Note: the PDK is modified. The flow below ran on ASAP7 with modified .lib files, in which the cells' delays, pin capacitances and power were randomly rescaled. The results are therefore not those of the original ASAP7. The other PDK files (.lef, .gds, wire RC) are unchanged.

## src/rtl/issue_pkg.sv

```systemverilog
// Shared types and sizes for the issue controller slice.
// Optional feature macro used by the slice: ISSUE_WB_BYPASS_EN.
package issue_pkg;

    localparam int unsigned NUM_REGS = 32;
    localparam int unsigned REG_AW   = 5;

    typedef enum logic [1:0] {
        RUN    = 2'd0,
        DRAIN  = 2'd1,
        SERIAL = 2'd2
    } state_e;

endpackage

```

## src/rtl/issue_if.sv

```systemverilog
// Decoder-to-issue handshake bundle: decoded instruction fields plus valid/ready.
interface issue_if;
    import issue_pkg::*;

    logic              id_valid_i;
    logic              id_ready_o;
    logic              rs1_used_i;
    logic              rs2_used_i;
    logic [REG_AW-1:0] rs1_addr_i;
    logic [REG_AW-1:0] rs2_addr_i;
    logic [REG_AW-1:0] rd_addr_i;
    logic              rd_we_i;
    logic              is_ecall_i;
    logic              is_mret_i;

    modport master (
        output id_valid_i, rs1_used_i, rs2_used_i, rs1_addr_i, rs2_addr_i,
               rd_addr_i, rd_we_i, is_ecall_i, is_mret_i,
        input  id_ready_o
    );

    modport slave (
        input  id_valid_i, rs1_used_i, rs2_used_i, rs1_addr_i, rs2_addr_i,
               rd_addr_i, rd_we_i, is_ecall_i, is_mret_i,
        output id_ready_o
    );

endinterface

```

## src/rtl/issue_scoreboard.sv

```systemverilog
// Pending-write scoreboard with set on issue, clear on retire.
// ISSUE_WB_BYPASS_EN: lookups ignore a bit being cleared in the same cycle.
module issue_scoreboard
    import issue_pkg::*;
(
    input  logic                clk_i,
    input  logic                rst_ni,
    input  logic                set_i,
    input  logic [REG_AW-1:0]   set_addr_i,
    input  logic                clr_i,
    input  logic [REG_AW-1:0]   clr_addr_i,
    input  logic [REG_AW-1:0]   rs1_addr_i,
    input  logic [REG_AW-1:0]   rs2_addr_i,
    input  logic [REG_AW-1:0]   rd_addr_i,
    output logic                rs1_busy_o,
    output logic                rs2_busy_o,
    output logic                rd_busy_o,
    output logic [NUM_REGS-1:0] busy_o
);

    logic [NUM_REGS-1:0] busy_q, busy_d;
    logic [NUM_REGS-1:0] set_mask, clr_mask, bsy;

    // x0 is never tracked, so bit 0 can never be set.
    always_comb begin
        set_mask = '0;
        clr_mask = '0;
        if (set_i && set_addr_i != '0) set_mask[set_addr_i] = 1'b1;
        if (clr_i && clr_addr_i != '0) clr_mask[clr_addr_i] = 1'b1;
    end

    // Set wins over clear so a same-cycle reissue to the retiring rd stays pending.
    assign busy_d = (busy_q & ~clr_mask) | set_mask;

`ifdef ISSUE_WB_BYPASS_EN
    assign bsy = busy_q & ~clr_mask;
`else
    assign bsy = busy_q;
`endif

    assign rs1_busy_o = bsy[rs1_addr_i];
    assign rs2_busy_o = bsy[rs2_addr_i];
    assign rd_busy_o  = bsy[rd_addr_i];
    assign busy_o     = busy_q;

    always_ff @(posedge clk_i or negedge rst_ni) begin
        if (!rst_ni) busy_q <= '0;
        else         busy_q <= busy_d;
    end

endmodule

```

## src/rtl/issue_ctrl.sv

```systemverilog
// Issue controller: hazard/in-flight/serialization gating of decoded instructions.
// ISSUE_WB_BYPASS_EN enables same-cycle writeback bypass in the scoreboard.
module issue_ctrl
    import issue_pkg::*;
#(
    parameter int unsigned MAX_INFLIGHT = 4
) (
    input  logic                                  clk_i,
    input  logic                                  rst_ni,
    issue_if.slave                                id,
    input  logic                                  flush_i,
    input  logic                                  trap_done_i,
    input  logic                                  retire_valid_i,
    input  logic                                  retire_we_i,
    input  logic [REG_AW-1:0]                     retire_rd_i,
    output logic                                  issue_o,
    output logic [NUM_REGS-1:0]                   busy_o,
    output logic [$clog2(MAX_INFLIGHT+1)-1:0]     inflight_o,
    output logic                                  serial_o
);

    localparam int unsigned      IW      = $clog2(MAX_INFLIGHT + 1);
    localparam logic [IW-1:0]    MAX_CNT = IW'(MAX_INFLIGHT);

    state_e        state_q;
    logic          serial_q;
    logic [IW-1:0] inflight_q, inflight_d;
    logic          rs1_busy, rs2_busy, rd_busy;
    logic          raw, waw, permit, ready, issue, serializing, retire_ok;

    issue_scoreboard u_sb (
        .clk_i      (clk_i),
        .rst_ni     (rst_ni),
        .set_i      (issue & id.rd_we_i),
        .set_addr_i (id.rd_addr_i),
        .clr_i      (retire_valid_i & retire_we_i),
        .clr_addr_i (retire_rd_i),
        .rs1_addr_i (id.rs1_addr_i),
        .rs2_addr_i (id.rs2_addr_i),
        .rd_addr_i  (id.rd_addr_i),
        .rs1_busy_o (rs1_busy),
        .rs2_busy_o (rs2_busy),
        .rd_busy_o  (rd_busy),
        .busy_o     (busy_o)
    );

    assign serializing = id.is_ecall_i | id.is_mret_i;
    assign raw = (id.rs1_used_i && id.rs1_addr_i != '0 && rs1_busy)
               | (id.rs2_used_i && id.rs2_addr_i != '0 && rs2_busy);
    assign waw = id.rd_we_i && id.rd_addr_i != '0 && rd_busy;

    always_comb begin
        permit = 1'b0;
        unique case (state_q)
            RUN:     permit = !serializing || inflight_q == '0;
            DRAIN:   permit = serializing && inflight_q == '0;
            SERIAL:  permit = 1'b0;
            default: permit = 1'b0;
        endcase
    end

    // Registered count gates issue, so a same-cycle retire cannot free a slot.
    assign ready = rst_ni & ~flush_i & ~raw & ~waw & (inflight_q < MAX_CNT) & permit;
    assign issue = id.id_valid_i & ready;

    assign id.id_ready_o = ready;
    assign issue_o       = issue;
    assign inflight_o    = inflight_q;
    assign serial_o      = serial_q;

    assign retire_ok = retire_valid_i && inflight_q != '0;

    always_comb begin
        inflight_d = inflight_q;
        if (issue && !retire_ok)      inflight_d = inflight_q + IW'(1);
        else if (!issue && retire_ok) inflight_d = inflight_q - IW'(1);
    end

    always_ff @(posedge clk_i or negedge rst_ni) begin
        if (!rst_ni) inflight_q <= '0;
        else         inflight_q <= inflight_d;
    end

    always_ff @(posedge clk_i or negedge rst_ni) begin
        if (!rst_ni) begin
            state_q  <= RUN;
            serial_q <= 1'b0;
        end else begin
            unique case (state_q)
                RUN: begin
                    if (id.id_valid_i && serializing && !flush_i) begin
                        if (issue) begin
                            state_q  <= SERIAL;
                            serial_q <= 1'b1;
                        end else if (inflight_q != '0) begin
                            state_q  <= DRAIN;
                            serial_q <= 1'b1;
                        end
                    end
                end
                DRAIN: begin
                    if (flush_i) begin
                        state_q  <= RUN;
                        serial_q <= 1'b0;
                    end else if (issue) begin
                        state_q  <= SERIAL;
                        serial_q <= 1'b1;
                    end
                end
                SERIAL: begin
                    if (trap_done_i) begin
                        state_q  <= RUN;
                        serial_q <= 1'b0;
                    end
                end
                default: begin
                    state_q  <= RUN;
                    serial_q <= 1'b0;
                end
            endcase
        end
    end

    a_no_retire_underflow: assert property (
        @(posedge clk_i) disable iff (!rst_ni) retire_valid_i |-> inflight_q != '0
    );

endmodule

```

## src/flat_wrapper.sv

```systemverilog
// flat-port wrapper written by rule: the top's interface ports become plain ports
module issue_ctrl_flat import issue_pkg::*;
#(
    parameter int unsigned MAX_INFLIGHT = 4
)
  (clk_i, rst_ni, flush_i, trap_done_i, retire_valid_i, retire_we_i, retire_rd_i, issue_o, busy_o, inflight_o, serial_o, id_id_valid_i, id_rs1_used_i, id_rs2_used_i, id_rs1_addr_i, id_rs2_addr_i, id_rd_addr_i, id_rd_we_i, id_is_ecall_i, id_is_mret_i, id_id_ready_o);
  issue_if id_i ();
  input  logic clk_i;
  input  logic rst_ni;
  input  logic flush_i;
  input  logic trap_done_i;
  input  logic retire_valid_i;
  input  logic retire_we_i;
  input  logic [REG_AW-1:0] retire_rd_i;
  output logic issue_o;
  output logic [NUM_REGS-1:0] busy_o;
  output logic [$clog2(MAX_INFLIGHT+1)-1:0] inflight_o;
  output logic serial_o;
  input wire logic [$bits(id_i.id_valid_i)-1:0] id_id_valid_i;
  input wire logic [$bits(id_i.rs1_used_i)-1:0] id_rs1_used_i;
  input wire logic [$bits(id_i.rs2_used_i)-1:0] id_rs2_used_i;
  input wire logic [$bits(id_i.rs1_addr_i)-1:0] id_rs1_addr_i;
  input wire logic [$bits(id_i.rs2_addr_i)-1:0] id_rs2_addr_i;
  input wire logic [$bits(id_i.rd_addr_i)-1:0] id_rd_addr_i;
  input wire logic [$bits(id_i.rd_we_i)-1:0] id_rd_we_i;
  input wire logic [$bits(id_i.is_ecall_i)-1:0] id_is_ecall_i;
  input wire logic [$bits(id_i.is_mret_i)-1:0] id_is_mret_i;
  output wire logic [$bits(id_i.id_ready_o)-1:0] id_id_ready_o;
  assign id_i.id_valid_i = id_id_valid_i;
  assign id_i.rs1_used_i = id_rs1_used_i;
  assign id_i.rs2_used_i = id_rs2_used_i;
  assign id_i.rs1_addr_i = id_rs1_addr_i;
  assign id_i.rs2_addr_i = id_rs2_addr_i;
  assign id_i.rd_addr_i = id_rd_addr_i;
  assign id_i.rd_we_i = id_rd_we_i;
  assign id_i.is_ecall_i = id_is_ecall_i;
  assign id_i.is_mret_i = id_is_mret_i;
  assign id_id_ready_o = id_i.id_ready_o;
  issue_ctrl #(.MAX_INFLIGHT(MAX_INFLIGHT)) u_core (.clk_i(clk_i), .rst_ni(rst_ni), .id(id_i), .flush_i(flush_i), .trap_done_i(trap_done_i), .retire_valid_i(retire_valid_i), .retire_we_i(retire_we_i), .retire_rd_i(retire_rd_i), .issue_o(issue_o), .busy_o(busy_o), .inflight_o(inflight_o), .serial_o(serial_o));
endmodule
```

## config.mk

```make
export PLATFORM = asap7
export DESIGN_NAME = issue_ctrl_flat
export DESIGN_NICKNAME = d
export VERILOG_FILES = /design/src/rtl/issue_pkg.sv /design/src/rtl/issue_if.sv /design/src/rtl/issue_scoreboard.sv /design/src/rtl/issue_ctrl.sv /design/src/flat_wrapper.sv
export SDC_FILE = /design/constraint.sdc
export NUM_CORES = 1
export LEC_CHECK = 0
export BC_NLDM_LIB_FILES = /design/modified/asap7sc7p5t_AO_RVT_FF_nldm_211120.lib /design/modified/asap7sc7p5t_INVBUF_RVT_FF_nldm_220122.lib /design/modified/asap7sc7p5t_OA_RVT_FF_nldm_211120.lib /design/modified/asap7sc7p5t_SIMPLE_RVT_FF_nldm_211120.lib /design/modified/asap7sc7p5t_SEQ_RVT_FF_nldm_220123.lib
export BUFFER_PORTS_ARGS = -buffer_cell BUFx4_ASAP7_75t_R
export CAP_MARGIN = 20
export CORE_MARGIN = 1.5
export CORE_UTILIZATION = 45
export CORNER = BC
export DETAILED_ROUTE_END_ITERATION = 8
export GPL_ROUTABILITY_DRIVEN = 0
export PLACE_DENSITY_LB_ADDON = 0.15
export SYNTH_ARGS = -nofsm -noshare
export SYNTH_HDL_FRONTEND = slang
export SYNTH_HIERARCHICAL = 1
export SYNTH_MINIMUM_KEEP_SIZE = 0
export SYNTH_SLANG_ARGS = --single-unit
```

## constraint.sdc

```tcl
# times in ps, capacitances in fF
create_clock -name clk_i -period 367 [get_ports clk_i]
set_clock_uncertainty 5 [all_clocks]
set_input_delay 36.7 -clock clk_i [delete_from_list [all_inputs] [get_ports clk_i]]
set_output_delay 36.7 -clock clk_i [all_outputs]
set_load 0.5 [all_outputs]
```

## asap7_excerpts/config.mk

```make
# From asap7/config.mk (excerpt)
# A value set with ?= is a default, which the design's own settings replace.
export DONT_USE_CELLS          = *x1p*_ASAP7* *xp*_ASAP7*
export DONT_USE_CELLS          += SDF* ICG*
export PLACE_DENSITY ?= 0.60
export MIN_ROUTING_LAYER       ?= M2
export MIN_CLK_ROUTING_LAYER   ?= M4
export MAX_ROUTING_LAYER       ?= M7
```

## asap7_excerpts/tech.lef

```lef
# From asap7/lef/asap7_tech_1x_201209.lef (excerpt)
LAYER M2
  TYPE ROUTING ;
  DIRECTION HORIZONTAL ;
  WIDTH 0.018 ;
  PITCH 0.045 0.036 ;
END M2
LAYER M3
  TYPE ROUTING ;
  DIRECTION VERTICAL ;
  PITCH 0.036 ;
  WIDTH 0.018 ;
END M3
LAYER M4
  TYPE ROUTING ;
  DIRECTION HORIZONTAL ;
  PITCH 0.048 ;
  WIDTH 0.024 ;
END M4
LAYER M5
  TYPE ROUTING ;
  DIRECTION VERTICAL ;
  PITCH 0.048 ;
  WIDTH 0.024 ;
END M5
LAYER M6
  TYPE ROUTING ;
  DIRECTION HORIZONTAL ;
  PITCH 0.064 ;
  WIDTH 0.032 ;
END M6
LAYER M7
  TYPE ROUTING ;
  DIRECTION VERTICAL ;
  PITCH 0.064 ;
  WIDTH 0.032 ;
  TYPE ROUTING ;
  DIRECTION VERTICAL ;
END M7
# From asap7/lef/asap7sc7p5t_28_R_1x_220121a.lef (excerpt)
SITE asap7sc7p5t
  CLASS CORE ;
  SIZE 0.054 BY 0.270 ;
END asap7sc7p5t
```

## asap7_excerpts/setRC.tcl

```tcl
# From asap7/setRC.tcl (excerpt)
# kohm/um and fF/um, for estimates until the routed wires are extracted.
set_layer_rc -layer M2 -resistance 4.62311E-02 -capacitance 1.84542E-01
set_layer_rc -layer M3 -resistance 3.63251E-02 -capacitance 1.53955E-01
set_layer_rc -layer M4 -resistance 2.03083E-02 -capacitance 1.89434E-01
set_layer_rc -layer M5 -resistance 1.93005E-02 -capacitance 1.71593E-01
set_layer_rc -layer M6 -resistance 1.18619E-02 -capacitance 1.76146E-01
set_layer_rc -layer M7 -resistance 1.25311E-02 -capacitance 1.47030E-01
set_wire_rc -signal -resistance 3.23151E-02 -capacitance 1.73323E-01
set_wire_rc -clock -resistance 5.13971E-02 -capacitance 1.44549E-01
```

## asap7_excerpts/modified/cells.lib

```liberty
/* modified .lib: these are not the original PDK's values */
/* An excerpt, not the whole library; the values are the modified ones that the flow read. It holds,
   for a selection of cell families, the type with the most instances after synthesis. It also
   covers part of the worst setup path after layout. Some of that path's arcs have their delay
   table, with only the index points near the path's slews and loads. Where several tables fit an
   arc's edges, the slowest sets its delay; tables that set no delay on this path are left out.
   Further tables are examples, with their first few index points only. Units and nominal
   conditions, the same in each file, are given once. Other cells, attributes and tables are
   omitted. */
/* /design/modified/asap7sc7p5t_AO_RVT_FF_nldm_211120.lib (modified) */
library (asap7sc7p5t_AO_RVT_FF_nldm_211120) {
  delay_model : table_lookup;
  capacitive_load_unit (1,ff);
  leakage_power_unit : "1pW";
  time_unit : "1ps";
  voltage_unit : "1V";
  nom_voltage : 0.77;
  lu_table_template (delay_template_7x7_x1) {
    variable_1 : input_net_transition;
    variable_2 : total_output_net_capacitance;
  }
  power_lut_template (power_template_7x7_x1) {
    variable_1 : input_transition_time;
    variable_2 : total_output_net_capacitance;
  }
  cell (AO21x1_ASAP7_75t_R) {
    area : 0.08748;
    leakage_power () {
      value : 91.0368;
    }
    pin (Y) {
      direction : output;
      function : "(A1 * A2) + (B)";
      internal_power () {
        related_pin : "B";
        when : "(!A1 * !A2)";
        rise_power (power_template_7x7_x1) {
          index_1 ("5, 10, 20");
          index_2 ("0.72, 1.44");
          values ( \
            "0.0959135, 0.100426", \
            "0.0913081, 0.0950211", \
            "0.0886116, 0.0919773" \
          );
        }
      }
    }
    pin (A1) {
      direction : input;
      capacitance : 0.713009;
    }
    pin (A2) {
      direction : input;
      capacitance : 0.729299;
    }
    pin (B) {
      direction : input;
      capacitance : 0.729632;
    }
  }
  cell (AO222x2_ASAP7_75t_R) {
    area : 0.17496;
    pin (Y) {
      direction : output;
      function : "(A1 * A2) + (B1 * B2) + (C1 * C2)";
      timing () {
        related_pin : "A2";
        timing_sense : positive_unate;
        timing_type : combinational;
        when : "(A1 * B1 * !B2 * C1 * !C2)";
        cell_fall (delay_template_7x7_x1) {
          index_1 ("5, 10");
          index_2 ("1.44, 2.88");
          values ( \
            "33.7594, 37.1498", \
            "34.9213, 38.3207" \
          );
        }
      }
    }
    pin (A1) {
      direction : input;
      capacitance : 0.70381;
    }
    pin (A2) {
      direction : input;
      capacitance : 0.664556;
    }
    pin (B1) {
      direction : input;
      capacitance : 0.699399;
    }
    pin (B2) {
      direction : input;
      capacitance : 0.646025;
    }
    pin (C1) {
      direction : input;
      capacitance : 0.750217;
    }
    pin (C2) {
      direction : input;
      capacitance : 0.700756;
    }
  }
}
/* /design/modified/asap7sc7p5t_INVBUF_RVT_FF_nldm_220122.lib (modified) */
library (asap7sc7p5t_INVBUF_RVT_FF_nldm_211120) {
  lu_table_template (delay_template_7x7_x1) {
    variable_1 : input_net_transition;
    variable_2 : total_output_net_capacitance;
  }
  cell (BUFx2_ASAP7_75t_R) {
    area : 0.0729;
    leakage_power () {
      value : 103.505;
    }
    pin (Y) {
      direction : output;
      function : "A";
    }
    pin (A) {
      direction : input;
      capacitance : 0.513567;
    }
  }
  cell (BUFx3_ASAP7_75t_R) {
    area : 0.08748;
    pin (Y) {
      direction : output;
      function : "A";
      timing () {
        related_pin : "A";
        timing_sense : positive_unate;
        timing_type : combinational;
        cell_rise (delay_template_7x7_x1) {
          index_1 ("5, 10, 20");
          index_2 ("2.88, 5.76, 11.52");
          values ( \
            "12.4745, 15.1984, 20.1942", \
            "13.8909, 16.6045, 21.5932", \
            "16.4453, 19.1707, 24.119" \
          );
        }
      }
    }
    pin (A) {
      direction : input;
      capacitance : 0.617227;
    }
  }
  cell (INVx1_ASAP7_75t_R) {
    area : 0.04374;
    leakage_power () {
      value : 33.9208;
    }
    pin (Y) {
      direction : output;
      function : "!A";
    }
    pin (A) {
      direction : input;
      capacitance : 0.663205;
    }
  }
  cell (INVx6_ASAP7_75t_R) {
    area : 0.11664;
    pin (Y) {
      direction : output;
      function : "!A";
      timing () {
        related_pin : "A";
        timing_sense : negative_unate;
        timing_type : combinational;
        cell_rise (delay_template_7x7_x1) {
          index_1 ("10, 20");
          index_2 ("5.76, 11.52, 23.04");
          values ( \
            "9.69991, 13.3262, 20.3284", \
            "12.6516, 17.446, 24.8718" \
          );
        }
      }
    }
    pin (A) {
      direction : input;
      capacitance : 3.75053;
    }
  }
}
/* /design/modified/asap7sc7p5t_OA_RVT_FF_nldm_211120.lib (modified) */
library (asap7sc7p5t_OA_RVT_FF_nldm_211120) {
  lu_table_template (delay_template_7x7_x1) {
    variable_1 : input_net_transition;
    variable_2 : total_output_net_capacitance;
  }
  cell (OA211x2_ASAP7_75t_R) {
    area : 0.11664;
    leakage_power () {
      value : 110.969;
    }
    pin (Y) {
      direction : output;
      function : "(A1 * B * C) + (A2 * B * C)";
      timing () {
        related_pin : "A1";
        timing_sense : positive_unate;
        timing_type : combinational;
        cell_rise (delay_template_7x7_x1) {
          index_1 ("5, 10");
          index_2 ("1.44, 2.88, 5.76");
          values ( \
            "13.9385, 16.0153, 19.4455", \
            "14.9607, 16.9686, 20.4152" \
          );
        }
      }
    }
    pin (A1) {
      direction : input;
      capacitance : 0.714339;
    }
    pin (A2) {
      direction : input;
      capacitance : 0.752953;
    }
    pin (B) {
      direction : input;
      capacitance : 0.576862;
    }
    pin (C) {
      direction : input;
      capacitance : 0.590385;
    }
  }
}
/* /design/modified/asap7sc7p5t_SIMPLE_RVT_FF_nldm_211120.lib (modified) */
library (asap7sc7p5t_SIMPLE_RVT_FF_nldm_250407) {
  lu_table_template (delay_template_7x7) {
    variable_1 : input_net_transition;
    variable_2 : total_output_net_capacitance;
  }
  power_lut_template (power_template_7x7) {
    variable_1 : input_transition_time;
    variable_2 : total_output_net_capacitance;
  }
  cell (AND2x2_ASAP7_75t_R) {
    area : 0.08748;
    cell_leakage_power : 77.6811;
    leakage_power () {
      value : 77.6811;
    }
    pin (Y) {
      direction : output;
      function : "(A * B)";
    }
    pin (A) {
      direction : input;
      capacitance : 0.52594;
    }
    pin (B) {
      direction : input;
      capacitance : 0.53662;
    }
  }
  cell (AND4x2_ASAP7_75t_R) {
    area : 0.11664;
    pin (Y) {
      direction : output;
      function : "(A * B * C * D)";
      timing () {
        related_pin : "D";
        timing_sense : positive_unate;
        timing_type : combinational;
        cell_rise (delay_template_7x7) {
          index_1 ("10, 20");
          index_2 ("1.44, 2.88");
          values ( \
            "20.994, 23.5469", \
            "21.8111, 24.361" \
          );
        }
      }
    }
    pin (A) {
      direction : input;
      capacitance : 0.610869;
    }
    pin (B) {
      direction : input;
      capacitance : 0.570687;
    }
    pin (C) {
      direction : input;
      capacitance : 0.568571;
    }
    pin (D) {
      direction : input;
      capacitance : 0.585061;
    }
  }
  cell (FAx1_ASAP7_75t_R) {
    area : 0.20412;
    cell_leakage_power : 212.328;
    leakage_power () {
      value : 212.328;
    }
    pin (CON) {
      direction : output;
      function : "(!A * !B) + (!A * !CI) + (!B * !CI)";
      timing () {
        related_pin : "A";
        timing_sense : negative_unate;
        timing_type : combinational;
        cell_rise (delay_template_7x7) {
          index_1 ("5, 10");
          index_2 ("0.72, 1.44");
          values ( \
            "10.1132, 12.8347", \
            "11.0883, 13.819" \
          );
        }
      }
    }
    pin (SN) {
      direction : output;
      function : "(A * B * !CI) + (A * !B * CI) + (!A * B * CI) + (!A * !B * !CI)";
    }
    pin (A) {
      direction : input;
      capacitance : 1.85938;
    }
    pin (B) {
      direction : input;
      capacitance : 2.0402;
    }
    pin (CI) {
      direction : input;
      capacitance : 1.50267;
    }
  }
  cell (NAND2x1_ASAP7_75t_R) {
    area : 0.08748;
    cell_leakage_power : 62.0694;
    leakage_power () {
      value : 62.0694;
    }
    pin (Y) {
      direction : output;
      function : "(!A) + (!B)";
    }
    pin (A) {
      direction : input;
      capacitance : 0.992662;
    }
    pin (B) {
      direction : input;
      capacitance : 0.994106;
    }
  }
  cell (NAND2x2_ASAP7_75t_R) {
    area : 0.1458;
    pin (Y) {
      direction : output;
      function : "(!A) + (!B)";
      timing () {
        related_pin : "B";
        timing_sense : negative_unate;
        timing_type : combinational;
        cell_fall (delay_template_7x7) {
          index_1 ("10, 20, 40");
          index_2 ("2.88, 5.76");
          values ( \
            "9.57967, 13.1317", \
            "11.8261, 16.3614", \
            "14.5437, 20.5687" \
          );
        }
      }
    }
    pin (A) {
      direction : input;
      capacitance : 1.93116;
    }
    pin (B) {
      direction : input;
      capacitance : 2.04402;
    }
  }
  cell (NOR2x1_ASAP7_75t_R) {
    area : 0.08748;
    cell_leakage_power : 54.5888;
    leakage_power () {
      value : 54.5888;
    }
    pin (Y) {
      direction : output;
      function : "(!A * !B)";
      timing () {
        related_pin : "B";
        timing_sense : negative_unate;
        timing_type : combinational;
        cell_fall (delay_template_7x7) {
          index_1 ("40, 80, 160");
          index_2 ("0.72, 1.44");
          values ( \
            "13.6729, 17.8558", \
            "17.425, 22.9283", \
            "22.4479, 29.7033" \
          );
        }
      }
      internal_power () {
        related_pin : "B";
        rise_power (power_template_7x7) {
          index_1 ("5, 10");
          index_2 ("0.72, 1.44");
          values ( \
            "0.54781, 0.56047", \
            "0.533735, 0.544234" \
          );
        }
      }
    }
    pin (A) {
      direction : input;
      capacitance : 1.48164;
    }
    pin (B) {
      direction : input;
      capacitance : 1.5017;
    }
  }
  cell (OR4x1_ASAP7_75t_R) {
    area : 0.10206;
    cell_leakage_power : 59.4124;
    leakage_power () {
      value : 59.4124;
    }
    pin (Y) {
      direction : output;
      function : "(A) + (B) + (C) + (D)";
      timing () {
        related_pin : "C";
        timing_sense : positive_unate;
        timing_type : combinational;
        cell_fall (delay_template_7x7) {
          index_1 ("5, 10, 20");
          index_2 ("0.72, 1.44");
          values ( \
            "23.5103, 26.2198", \
            "24.3501, 27.0471", \
            "26.0111, 28.7047" \
          );
        }
      }
    }
    pin (A) {
      direction : input;
      capacitance : 0.762039;
    }
    pin (B) {
      direction : input;
      capacitance : 0.711828;
    }
    pin (C) {
      direction : input;
      capacitance : 0.710307;
    }
    pin (D) {
      direction : input;
      capacitance : 0.731314;
    }
  }
  cell (TIEHIx1_ASAP7_75t_R) {
    area : 0.04374;
    cell_leakage_power : 0.665931;
    leakage_power () {
      value : 0.665931;
    }
    pin (H) {
      direction : output;
      function : "1";
    }
  }
  cell (XNOR2x2_ASAP7_75t_R) {
    area : 0.16038;
    cell_leakage_power : 114.23;
    leakage_power () {
      value : 114.23;
    }
    pin (Y) {
      direction : output;
      function : "(A * B) + (!A * !B)";
      timing () {
        related_pin : "A";
        timing_sense : non_unate;
        timing_type : combinational;
        cell_rise (delay_template_7x7) {
          index_1 ("5, 10");
          index_2 ("1.44, 2.88, 5.76");
          values ( \
            "26.9559, 29.9035, 35.1955", \
            "28.4579, 31.4125, 36.6993" \
          );
        }
      }
    }
    pin (A) {
      direction : input;
      capacitance : 1.41773;
    }
    pin (B) {
      direction : input;
      capacitance : 1.32879;
    }
  }
}
/* /design/modified/asap7sc7p5t_SEQ_RVT_FF_nldm_220123.lib (modified) */
library (asap7sc7p5t_SEQ_RVT_FF_nldm_220123) {
  lu_table_template (delay_template_7x7) {
    variable_1 : input_net_transition;
    variable_2 : total_output_net_capacitance;
  }
  power_lut_template (passive_power_template_7x1) {
    variable_1 : input_transition_time;
  }
  cell (DFFASRHQNx1_ASAP7_75t_R) {
    area : 0.37908;
    leakage_power () {
      value : 131.563;
    }
    pin (QN) {
      direction : output;
      function : "IQN";
      timing () {
        related_pin : "CLK";
        timing_sense : non_unate;
        timing_type : rising_edge;
        cell_rise (delay_template_7x7) {
          index_1 ("20, 40, 80");
          index_2 ("5.76, 11.52");
          values ( \
            "54.8003, 69.8096", \
            "58.3744, 73.3777", \
            "63.0524, 78.0637" \
          );
        }
      }
    }
    pin (CLK) {
      direction : input;
      capacitance : 0.503152;
      internal_power () {
        when : "(!D * !RESETN * !SETN * !QN)";
        rise_power (passive_power_template_7x1) {
          index_1 ("5, 10, 20");
          values ( \
            "0.22077, 0.217576, 0.214482" \
          );
        }
      }
    }
    pin (D) {
      direction : input;
      capacitance : 0.623429;
    }
    pin (RESETN) {
      direction : input;
      capacitance : 0.802909;
    }
    pin (SETN) {
      direction : input;
      capacitance : 1.16446;
    }
    ff (IQN,IQNN) {
      clear : "!SETN";
      clocked_on : "CLK";
      next_state : "!D";
      preset : "!RESETN";
    }
  }
}
```

(results with the modified .lib)
# Use of the excerpt's cells after synthesis
# synth_cells_by_type
cell_type	n	area_um2
INVx1	59	2.581
AO21x1	55	4.811
DFFASRHQNx1	37	14.026
NOR2x1	33	2.887
NAND2x1	25	2.187
BUFx2	25	1.822
OA211x2	20	2.333
AND2x2	19	1.662
OR4x1	15	1.531
AO222x2	9	1.575
BUFx3	6	0.525
AND4x2	4	0.467
XNOR2x2	2	0.321
TIEHIx1	2	0.087
FAx1	1	0.204
NAND2x2	1	0.146
INVx6	1	0.117
other types (19)	100	10.848
total	414	48.129

# Worst setup path after layout, arc by arc
# Loads are pin plus wire capacitance. Wire resistance can move a delay away from a plain table lookup.
# layout_path_start
kind	reg-to-output
launch_clock_arrival_ps	33.9
# layout_path_arcs
cell_type	arc	edges	input_wire_delay_ps	input_slew_ps	output_load_fF	cell_delay_ps
DFFASRHQNx1	CLK -> QN	rise -> rise	0.0	21.0	7.75	59.6
NOR2x1	B -> Y	rise -> fall	1.3	52.1	0.83	15.5
AO21x1	B -> Y	fall -> fall	0.1	19.1	0.96	20.2
AO222x2	A2 -> Y	fall -> fall	0.1	9.8	0.89	33.6
OR4x1	C -> Y	fall -> fall	0.1	10.4	0.66	24.2
AND4x2	D -> Y	fall -> fall	0.1	8.8	0.82	10.9
AND2x2	B -> Y	fall -> fall	0.1	4.1	1.93	11.1
AOI22x1	B2 -> Y	fall -> rise	0.3	6.9	0.92	10.6
AND4x2	D -> Y	rise -> rise	0.1	16.0	2.75	23.7
NAND2x2	B -> Y	rise -> fall	0.3	12.6	4.55	12.2
INVx6	A -> Y	fall -> rise	0.3	17.3	5.17	11.3
BUFx3	A -> Y	rise -> rise	0.3	13.4	6.79	18.0
BUFx4	A -> Y	rise -> rise	0.8	16.5	0.65	18.3
# layout_capture
t_arrival_ps	306.8
required_ps	325.3
slack_ps	18.5

(results with the modified .lib)
==> results.cfg <==
[grt]
grt_max_degree = 39
grt_overflow = 0
grt_pass1_vias = 3814
grt_pass1_wl_mm = 1.93
grt_use_total = 0.0829

[cts]
cts_buffer_depth = 2
root_buffer = BUFx2
path_clk_slew_ps = 22
cts.sink_count = 37
cts_made_buffers = 5
clkLatencyLatePin_ps = 35
cts_max_level = 2
cts_hold_buf = 0
tritoncts = done
ctsResizeCount = 0
post-cts-setup-buffer-count = 0

[synth]
synth_compound_area_frac = 0.298
asyncSetResetFlopFracSynth = 1.00
synthDistinctLibCells = 36
netlist_top_cells_count = 59 x INVx1, 55 x AO21x1, 37 x DFFASRHQNx1
syn_area_um2 = 48.1
synthTopCellsByArea = DFFASRHQNx1 29%, AO21x1 10%, NOR2x1 6.0%, INVx1 5.4%, OA211x2 4.8%
yosysSeqAreaShare = 0.291
synth_cells = 414
synth-xor-area-share = 0.00666
synth_top_area_cell = DFFASRHQNx1
synth_comb_area_leader = compound AO/OA/AOI/OAI gates
synthFlopType = DFFASRHQNx1
ys_ff_latch = 37
yosysTopAreaCellShare = 0.291
yosysWarnings = 34
syn_area_per_cell_um2 = 0.116
synth_fa_ha_area_frac = 0.00424
synth.most_common_cell = INVx1
synth-simple-area-share = 0.265

[detailed_routing]
dr.first_iter.drc_count = 94
dr_wl_m3_um = 625
vias_per_cell = 7.19
dr_wl_m4_um = 109
drtPass1Iterations = 4
ant_nets = 0
wire_per_inst_um = 2.17
wl_mm = 1.24
num_vias = 4105
drt-m2-wl_um = 463
drc = 0

[power]
switching_share = 0.487
leakage_nw = 30.7
powerDensity_nw_per_um2 = 9700
power.internal_w = 0.000283
worst_ir_drop_vdd_mv = 2.34
power.switching_w = 0.000268
pwr-share-comb = 0.545
clock_power_share = 0.122
seq_power_share = 0.332

[floorplan]
die_w_um = 13.3
num_rows = 37
pin_count = 70
die_height_um = 13.3
die_area_um2 = 178
coreArea_um2 = 103
initial_core_util = 0.467

[timing]
final-setup-viol-count = 0
rsz0062_at_grt = no
max_slew_margin = 0.775
timing.fmax_ghz = 2.87
slew_viol_final = 0
setup_tns_ps = 0
hold_viol = 0
worst_pin_slew_ps = 71.9
period_share = 0.950
min_period_ps = 349

[worst_setup_path]
worst-setup-path-type = reg2out
r2r-end = u_core/inflight_o[1]
crit_required_ps = 325
ff2ff_path_depth = 16
cp-start-kind = flop
critPathMaxFanout = 6
reg2reg_slack_ps = 20
end_kind = output port
critPathArrivalTime_ps = 307
crit-reg2reg-launch = u_core/u_sb/busy_o[28]

[cells_and_area]
fin_util = 0.551
antenna_cells = 0
syn2layout_area_growth_pct = 18.0
drive_gt1_frac = 0.322
fin_area_um2 = 56.8
nets = 530

[outcome]
outcome = finished, final reports clean

[hold_path]
hold_class = in2async

[flow_run]
maxCapViolCount = 0

[placement]
place_hpwl_mm = 1.01
dpl_cell_area_um2 = 56.2
port_buffers = 68
-- cell usage in the layout, fill, tap and decap left out, types with 8 or more instances in the layout --
master	instances
OA21x2	8
OA211x2	20
AND3x1	19
DFFASRHQNx1	37
TIEHIx1	37
AOI21x1	15
NOR2x1	33
BUFx4	68
INVx2	9
OAI21x1	18
AND2x2	19
AO222x2	9
OR4x1	15
AO21x1	55
NAND2x1	25
INVx1	59
-- sequential cells by signal (all words and copies together) (netlist names) --
name,flops
u_core/u_sb/busy_o,31
u_core/serial_o,1
u_core/inflight_o,3
u_core/state_q,2
-- worst max-delay path by stage --
stage / startpoint / endpoint / slack [ps] / cells after the start
final: u_core/u_sb/busy_o[28] / issue_o / 18 / 12
after global routing: u_core/u_sb/busy_o[28] / issue_o / 8 / 12
after CTS: u_core/u_sb/busy_o[28] / issue_o / 18 / 12
after detailed placement: id_rd_addr_i[1] / u_core/inflight_o[1] / 11 / 18
after global placement: id_rd_addr_i[1] / u_core/inflight_o[1] / 15 / 18
after floorplan: id_rs1_addr_i[0] / u_core/inflight_o[1] / 37 / 17
-- stage by stage --
stage,setup WS [ps],cells,power (W),hold slack (ps)
after floorplan,36.8,449,0.000400,16.3
after global placement,15.3,564,0.000483,32.7
after detailed placement,11.1,564,0.000486,33.4
after CTS,17.8,571,0.000552,7.42
after global routing,8.04,571,0.000574,4.91
final,18.5,571,0.000551,7.58
-- critical path, stage by stage (launching register included) --
cell and delay, ps:
DFFASRHQNx1 60, NOR2x1 15, AO21x1 20, AO222x2 34, OR4x1 24, AND4x2 11
AND2x2 11, AOI22x1 11, AND4x2 24, NAND2x2 12, INVx6 11, BUFx3 18
BUFx4 18
-- area by class of cell --
| class | count | area, um2 |
|---|---|---|
| fill | 607 | 46.2 |
| timing repair buffer | 75 | 7.55 |
| sequential | 37 | 14.0 |
| tap | 74 | 2.16 |
| multi-input combinational | 271 | 27.6 |
| clock buffer | 7 | 0.554 |
| tie | 38 | 1.66 |
| inverter | 69 | 3.22 |
-- power by group through the flow --
stage	clock (W)	combinational (W)	sequential, W
final	0.0000674	0.000300	0.000183
after global routing	0.0000731	0.000315	0.000186
after CTS	0.0000685	0.000301	0.000183
after detailed placement	0	0.000300	0.000186
after global placement	0	0.000298	0.000185
after floorplan	0	0.000247	0.000153
-- routing by layer --
layer / GRT usage / part of all wire
M2: 0.189 / 0.37
M3: 0.174 / 0.51
M4: 0.0191 / 0.088
M5: 0.0189 / 0.031
M6: 0 / 0
M7: 0 / 0
-- cell families after synthesis --
logic type                 Yosys count
and+or+nand+nor                    136
AOI/OAI and AO/OA                  132
buffers and inverters              103
DFF                                 37
other                                3
xor gates and xnor gates             2
adders and majority gates            1
Note: power is estimated with default switching activity, not from simulation.
